[src/rtl/lkp_req_arb_if.sv]
// Signal bundle between the lookup requesters, lkp_req_arb and the A lookup engine.
// The slave modport is the arbiter's view; the master modport is the surrounding logic's view.
interface lkp_req_arb_if #(
    parameter int unsigned NUM_REQ = 4,
    parameter int unsigned INFO_W  = 32,
    parameter int unsigned RSLT_W  = 16,
    parameter int unsigned ID_W    = 4
);
    logic [NUM_REQ-1:0]        req_vld;
    logic [NUM_REQ*INFO_W-1:0] req_info;
    logic [NUM_REQ-1:0]        req_rdy;
    logic                      c2a_lkp_vld;
    logic [INFO_W-1:0]         c2a_lkp_info;
    logic [ID_W-1:0]           c2a_lkp_req_id;
    logic                      a2c_lkp_rdy;
    logic                      a2c_lkp_rsp_vld;
    logic [ID_W-1:0]           a2c_lkp_rsp_id;
    logic [RSLT_W-1:0]         a2c_lkp_rslt;
    logic [NUM_REQ-1:0]        rsp_vld;
    logic [RSLT_W-1:0]         rsp_rslt;
    logic [ID_W:0]             outstanding;
    logic                      err_spurious;

    modport slave (
        input  req_vld, req_info, a2c_lkp_rdy, a2c_lkp_rsp_vld, a2c_lkp_rsp_id, a2c_lkp_rslt,
        output req_rdy, c2a_lkp_vld, c2a_lkp_info, c2a_lkp_req_id, rsp_vld, rsp_rslt,
               outstanding, err_spurious
    );

    modport master (
        output req_vld, req_info, a2c_lkp_rdy, a2c_lkp_rsp_vld, a2c_lkp_rsp_id, a2c_lkp_rslt,
        input  req_rdy, c2a_lkp_vld, c2a_lkp_info, c2a_lkp_req_id, rsp_vld, rsp_rslt,
               outstanding, err_spurious
    );
endinterface

[src/rtl/lkp_req_arb.sv]
// Round-robin arbiter sharing the A lookup port among NUM_REQ requesters, with a tag pool
// that routes out-of-order responses back to the requester that issued each lookup.
module lkp_req_arb #(
    parameter int unsigned NUM_REQ = 4,
    parameter int unsigned INFO_W  = 32,
    parameter int unsigned RSLT_W  = 16,
    parameter int unsigned ID_W    = 4
) (
    input logic          clk,
    input logic          rst_n,
    lkp_req_arb_if.slave bus
);
    localparam int unsigned NUM_TAG = 1 << ID_W;
    localparam int unsigned PTR_W   = (NUM_REQ > 1) ? $clog2(NUM_REQ) : 1;
    localparam int unsigned CNT_W   = ID_W + 1;

    logic [PTR_W-1:0]   rr_ptr_q;
    logic [NUM_TAG-1:0] free_q;
    logic [PTR_W-1:0]   owner_q [NUM_TAG];
    logic               c2a_vld_q;
    logic [INFO_W-1:0]  c2a_info_q;
    logic [ID_W-1:0]    c2a_id_q;
    logic [NUM_REQ-1:0] rsp_vld_q;
    logic [RSLT_W-1:0]  rsp_rslt_q;
    logic [CNT_W-1:0]   outstanding_q;
    logic               err_q;

    logic               stage_free_c;
    logic               load_c;
    logic               rsp_ok_c;
    logic               gnt_found_c;
    logic [PTR_W-1:0]   gnt_c;
    logic [ID_W-1:0]    alloc_id_c;
    logic [NUM_TAG-1:0] alloc_mask_c;
    logic [NUM_TAG-1:0] rel_mask_c;
    logic [INFO_W-1:0]  info_arr [NUM_REQ];

    function automatic logic [PTR_W-1:0] wrap_idx(input logic [PTR_W-1:0] base,
                                                  input int unsigned off);
        return PTR_W'((32'(base) + off) % NUM_REQ);
    endfunction

    for (genvar g = 0; g < NUM_REQ; g++) begin : g_info
        assign info_arr[g] = bus.req_info[g*INFO_W +: INFO_W];
    end

    // First requesting index at or after rr_ptr, wrapping around
    always_comb begin
        gnt_c       = rr_ptr_q;
        gnt_found_c = 1'b0;
        for (int unsigned i = 0; i < NUM_REQ; i++) begin
            if (!gnt_found_c && bus.req_vld[wrap_idx(rr_ptr_q, i)]) begin
                gnt_c       = wrap_idx(rr_ptr_q, i);
                gnt_found_c = 1'b1;
            end
        end
    end

    // Lowest free tag; uses the registered bitmap so a tag released this cycle is not reused yet
    always_comb begin
        alloc_id_c = '0;
        for (int t = int'(NUM_TAG) - 1; t >= 0; t--) begin
            if (free_q[ID_W'(t)]) alloc_id_c = ID_W'(t);
        end
    end

    assign stage_free_c = !c2a_vld_q || bus.a2c_lkp_rdy;
    assign load_c       = stage_free_c && gnt_found_c && (|free_q);
    assign rsp_ok_c     = bus.a2c_lkp_rsp_vld && !free_q[bus.a2c_lkp_rsp_id];
    assign alloc_mask_c = load_c ? (NUM_TAG'(1) << alloc_id_c) : '0;
    assign rel_mask_c   = rsp_ok_c ? (NUM_TAG'(1) << bus.a2c_lkp_rsp_id) : '0;

    always_ff @(posedge clk or negedge rst_n) begin
        if (!rst_n) begin
            rr_ptr_q      <= '0;
            free_q        <= '1;
            c2a_vld_q     <= 1'b0;
            c2a_info_q    <= '0;
            c2a_id_q      <= '0;
            rsp_vld_q     <= '0;
            rsp_rslt_q    <= '0;
            outstanding_q <= '0;
            err_q         <= 1'b0;
            for (int t = 0; t < int'(NUM_TAG); t++) owner_q[ID_W'(t)] <= '0;
        end else begin
            free_q    <= (free_q & ~alloc_mask_c) | rel_mask_c;
            rsp_vld_q <= rsp_ok_c ? (NUM_REQ'(1) << owner_q[bus.a2c_lkp_rsp_id]) : '0;
            if (rsp_ok_c) rsp_rslt_q <= bus.a2c_lkp_rslt;
            if (bus.a2c_lkp_rsp_vld && !rsp_ok_c) err_q <= 1'b1;

            if (load_c) begin
                rr_ptr_q            <= wrap_idx(gnt_c, 1);
                owner_q[alloc_id_c] <= gnt_c;
                c2a_vld_q           <= 1'b1;
                c2a_info_q          <= info_arr[gnt_c];
                c2a_id_q            <= alloc_id_c;
            end else if (stage_free_c) begin
                c2a_vld_q <= 1'b0;
            end

            case ({load_c, rsp_ok_c})
                2'b10:   outstanding_q <= outstanding_q + CNT_W'(1);
                2'b01:   outstanding_q <= outstanding_q - CNT_W'(1);
                default: outstanding_q <= outstanding_q;
            endcase
        end
    end

    assign bus.req_rdy        = load_c ? (NUM_REQ'(1) << gnt_c) : '0;
    assign bus.c2a_lkp_vld    = c2a_vld_q;
    assign bus.c2a_lkp_info   = c2a_info_q;
    assign bus.c2a_lkp_req_id = c2a_id_q;
    assign bus.rsp_vld        = rsp_vld_q;
    assign bus.rsp_rslt       = rsp_rslt_q;
    assign bus.outstanding    = outstanding_q;
    assign bus.err_spurious   = err_q;
endmodule

[src/flat_wrapper.sv]
// flat-port wrapper written by rule: the top's interface ports become plain ports
module lkp_req_arb_flat 
#(
    parameter int unsigned NUM_REQ = 4,
    parameter int unsigned INFO_W  = 32,
    parameter int unsigned RSLT_W  = 16,
    parameter int unsigned ID_W    = 4
)
  (clk, rst_n, bus_req_vld, bus_req_info, bus_a2c_lkp_rdy, bus_a2c_lkp_rsp_vld, bus_a2c_lkp_rsp_id, bus_a2c_lkp_rslt, bus_req_rdy, bus_c2a_lkp_vld, bus_c2a_lkp_info, bus_c2a_lkp_req_id, bus_rsp_vld, bus_rsp_rslt, bus_outstanding, bus_err_spurious);
  lkp_req_arb_if #(.NUM_REQ(NUM_REQ), .INFO_W(INFO_W), .RSLT_W(RSLT_W), .ID_W(ID_W)) bus_i ();
  input logic clk;
  input logic rst_n;
  input wire logic [$bits(bus_i.req_vld)-1:0] bus_req_vld;
  input wire logic [$bits(bus_i.req_info)-1:0] bus_req_info;
  input wire logic [$bits(bus_i.a2c_lkp_rdy)-1:0] bus_a2c_lkp_rdy;
  input wire logic [$bits(bus_i.a2c_lkp_rsp_vld)-1:0] bus_a2c_lkp_rsp_vld;
  input wire logic [$bits(bus_i.a2c_lkp_rsp_id)-1:0] bus_a2c_lkp_rsp_id;
  input wire logic [$bits(bus_i.a2c_lkp_rslt)-1:0] bus_a2c_lkp_rslt;
  output wire logic [$bits(bus_i.req_rdy)-1:0] bus_req_rdy;
  output wire logic [$bits(bus_i.c2a_lkp_vld)-1:0] bus_c2a_lkp_vld;
  output wire logic [$bits(bus_i.c2a_lkp_info)-1:0] bus_c2a_lkp_info;
  output wire logic [$bits(bus_i.c2a_lkp_req_id)-1:0] bus_c2a_lkp_req_id;
  output wire logic [$bits(bus_i.rsp_vld)-1:0] bus_rsp_vld;
  output wire logic [$bits(bus_i.rsp_rslt)-1:0] bus_rsp_rslt;
  output wire logic [$bits(bus_i.outstanding)-1:0] bus_outstanding;
  output wire logic [$bits(bus_i.err_spurious)-1:0] bus_err_spurious;
  assign bus_i.req_vld = bus_req_vld;
  assign bus_i.req_info = bus_req_info;
  assign bus_i.a2c_lkp_rdy = bus_a2c_lkp_rdy;
  assign bus_i.a2c_lkp_rsp_vld = bus_a2c_lkp_rsp_vld;
  assign bus_i.a2c_lkp_rsp_id = bus_a2c_lkp_rsp_id;
  assign bus_i.a2c_lkp_rslt = bus_a2c_lkp_rslt;
  assign bus_req_rdy = bus_i.req_rdy;
  assign bus_c2a_lkp_vld = bus_i.c2a_lkp_vld;
  assign bus_c2a_lkp_info = bus_i.c2a_lkp_info;
  assign bus_c2a_lkp_req_id = bus_i.c2a_lkp_req_id;
  assign bus_rsp_vld = bus_i.rsp_vld;
  assign bus_rsp_rslt = bus_i.rsp_rslt;
  assign bus_outstanding = bus_i.outstanding;
  assign bus_err_spurious = bus_i.err_spurious;
  lkp_req_arb #(.NUM_REQ(NUM_REQ), .INFO_W(INFO_W), .RSLT_W(RSLT_W), .ID_W(ID_W)) u_core (.clk(clk), .rst_n(rst_n), .bus(bus_i));
endmodule
[config.mk]
export PLATFORM = asap7
export DESIGN_NAME = lkp_req_arb_flat
export DESIGN_NICKNAME = d
export VERILOG_FILES = /design/src/rtl/lkp_req_arb_if.sv /design/src/rtl/lkp_req_arb.sv /design/src/flat_wrapper.sv
export SDC_FILE = /design/constraint.sdc
export NUM_CORES = 1
export LEC_CHECK = 0
export BUFFER_PORTS_ARGS = -buffer_cell BUFx3_ASAP7_75t_R
export CORE_ASPECT_RATIO = 0.9
export CORE_MARGIN = 1
export CORE_UTILIZATION = 53
export CORNER = BC
export CTS_CLUSTER_SIZE = 30
export DETAILED_ROUTE_END_ITERATION = 6
export PLACE_DENSITY = 0.83
export SYNTH_ARGS = -nofsm -noshare
export SYNTH_HDL_FRONTEND = slang
export SYNTH_SLANG_ARGS = --single-unit
[constraint.sdc]
# times in ps, capacitances in fF
create_clock -name clk -period 480 [get_ports clk]
set_clock_uncertainty 5 [all_clocks]
set_input_delay 72 -clock clk [delete_from_list [all_inputs] [get_ports clk]]
set_output_delay 72 -clock clk [all_outputs]
set_load 1 [all_outputs]
==> results.toml <==
[clock_network]
post_cts_resize_count = 0
clock-sinks = 96
clock_tree.root_cell = "BUFx4"
path_clk_slew_ps = 21
cts-buffers-inserted = 9
cts_setup_buffers = 0
hold_buffers = 0
cts_tree = "done"
clkLatencyLatePin_ps = 51
cts_htree_levels = 3
cts_buffer_depth = 2

[floorplanning]
core_area_sq_um = 165
initial_core_util = 0.538
dieWidth_microns = 15.6
die_h_microns = 14.3
row_count = 45
pin_count = 223
die_area_sq_um = 223

[finish]
syn_to_final_growth_pct = 27.0
final_util = 0.683
nNetsFinal = 1086
diodes = 0
layout-drive-gt1-share = 0.422
final_cell_mix = "227 x BUFx3, 101 x AO21x1, 96 x DFFASRHQNx1, 96 x TIEHIx1, 93 x INVx1"
final_common_cell = "BUFx3"

[global_routing]
grt.overflow.total = 0
grt_use_total = 0.118
grt_pass1_wl_microns = 3420
first_global_vias = 6709
grt_start_max_net_pins = 60

[power_and_ir_drop]
cellLeakagePower_nw = 58.0
p_per_area_nw_per_um2 = 14100
clkPwrFrac = 0.103
power_switching_uw = 614
p_int_uw = 976
combPwrFrac = 0.574
vdd_ir_drop_max_v = 0.00475
p_sw_frac = 0.386
pwr-share-seq = 0.323

[synthesis]
netlist_area_sq_um = 88.6
syn_avg_cell_area_sq_um = 0.136
ys_ff_latch = 96
synth-seq-area-share = 0.411
yosys_warnings = 3
yosysUniqueCellTypes = 37
synthesis.instances = 650
synth_top_flop_cell = "DFFASRHQNx1"
async_flop_share = 1.00

[worst_setup_path]
crit_arrival_ps = 323
endpoint_kind = "primary output"
required_ps = 403
start_kind = "flip-flop"
critPathMaxStageDelay_ps = 91
cp_max_fo = 48
cp_cell_sequence = "AND4x1 > AND4x1 > NOR2x1 > BUFx3 > AND3x1 > BUFx3"
worstSetupPathType = "reg -> out"
crit_slowest_cell = "DFFASRHQNx1"

[flow_run]
cap_violations = 0

[detailed_routing]
first_pass_iters = 4
routedWlPerCell_microns = 2.14
drt_iter0_markers = 191
viasPerCell = 7.40
ant_nets = 0
wirelength_microns = 2190
drc = 0
route.vias.total = 7570

[placed_design]
port_buffers = 221
gp_congestion = 0.585
dp_hpwl_microns = 1630

[sta]
drv_slew = 0
tightest_slew_ps = 155
post-route-period-util = 0.834
fmax_mhz = 2500
rsz0062_at_grt = "no"
fin_setup_tns_ps = 0
setup_viol = 0
slew_headroom = 0.516
hold_viol_final = 0
finalCriticalPeriod_ps = 400

[outcome]
status = "completed"

[min_path]
hold_class = "in -> async"
## per-stage QoR
step	hold slack [ps]	area (sq um)	total power, mW	worst slack, ps	std cells
6_report	19.1	113	1.59	79.6	1023
5_1_grt	16.4	113	1.64	65.4	1023
4_1_cts	19.2	113	1.59	82.8	1023
3_5_place_dp	33.2	111	1.43	86.3	1007
3_3_place_gp	33.2	111	1.42	90.9	1006
2_1_floorplan	31.9	92.7	1.22	108	745
## registers in the layout (all words and copies together) (netlist names)
register                   count
u_core.bus.c2a_lkp_vld         1
u_core.rr_ptr_q                2
u_core.bus.rsp_rslt           16
u_core.bus.c2a_lkp_req_id      3
u_core.bus.err_spurious        1
u_core.bus.c2a_lkp_info       32
u_core.bus.rsp_vld             4
u_core.bus.outstanding         5
u_core.owner_q                16
u_core.free_q                 16
## layer usage
layer,track usage,wire length [microns]
M2,0.266,727
M3,0.218,1010
M4,0.0367,278
M5,0.0625,180
M6,0,0
M7,0,0
## cell families after synthesis
kind of cell               synth area share
DFF                                   0.411
other                              0.000988
buffers and inverters                0.0966
adders and majority gates           0.00461
and+or+nand+nor                       0.168
AOI/OAI and AO/OA                     0.311
xor gates and xnor gates            0.00757
## Yosys cell counts, types with 12 or more instances
master         n  area (sq um)
AND4x1        17          1.74
AND3x1        28          2.45
AO21x1       101          8.84
BUFx2         40          2.92
DFFASRHQNx1   96          36.4
OAI21x1       18          2.10
AOI21x1       12          1.40
AND2x2        49          4.29
OA211x2       46          5.37
OR3x1         15          1.31
INVx1         93          4.07
BUFx3         13          1.14
NAND2x1       19          1.66
AO222x2       32          5.60
## final timing paths
check,startpoint,endpoint,slack [ps],depth (start not counted)
hold reg to reg,u_core.bus.c2a_lkp_req_id[2]$_DFFE_PN0P_,u_core.bus.c2a_lkp_req_id[2]$_DFFE_PN0P_,34,1
max in group asynchronous,rst_n,u_core.free_q[7]$_DFF_PN1_,356,2
min in group clk,bus_a2c_lkp_rdy,u_core.bus.c2a_lkp_vld$_DFFE_PN0P_,20,2
setup reg to reg,u_core.rr_ptr_q[0]$_DFFE_PN0P_,u_core.bus.c2a_lkp_info[23]$_DFFE_PN0P_,122,6
setup / recovery,u_core.free_q[0]$_DFF_PN1_,bus_req_rdy[2],80,6
hold / removal,rst_n,u_core.bus.c2a_lkp_info[8]$_DFFE_PN0P_,19,1
## critical path: cells and delay by family, from the launching register on
family | cells | cell delay, ps
AND/OR/NAND/NOR | 4 | 107
flip-flops | 1 | 91
buffers and inverters | 2 | 55
## power groups by stage
stage          combinational (mW)  sequential (mW)  clock, mW
6_report                    0.913            0.513      0.163
5_1_grt                     0.952            0.519      0.173
4_1_cts                     0.912            0.513      0.165
3_5_place_dp                0.910            0.521          0
3_3_place_gp                0.903            0.521          0
2_1_floorplan               0.718            0.504          0
## area by class of cell
| class | instances | area, sq um |
|---|---|---|
| tie | 97 | 4.24 |
| timing repair buffer | 228 | 20.2 |
| clock inverter | 7 | 0.569 |
| sequential | 96 | 36.4 |
| inverter | 93 | 4.07 |
| tap | 90 | 2.62 |
| clock buffer | 9 | 0.919 |
| multi-input combinational | 403 | 43.5 |
| fill | 939 | 52.2 |
Note: power is estimated with default switching activity, not from simulation.
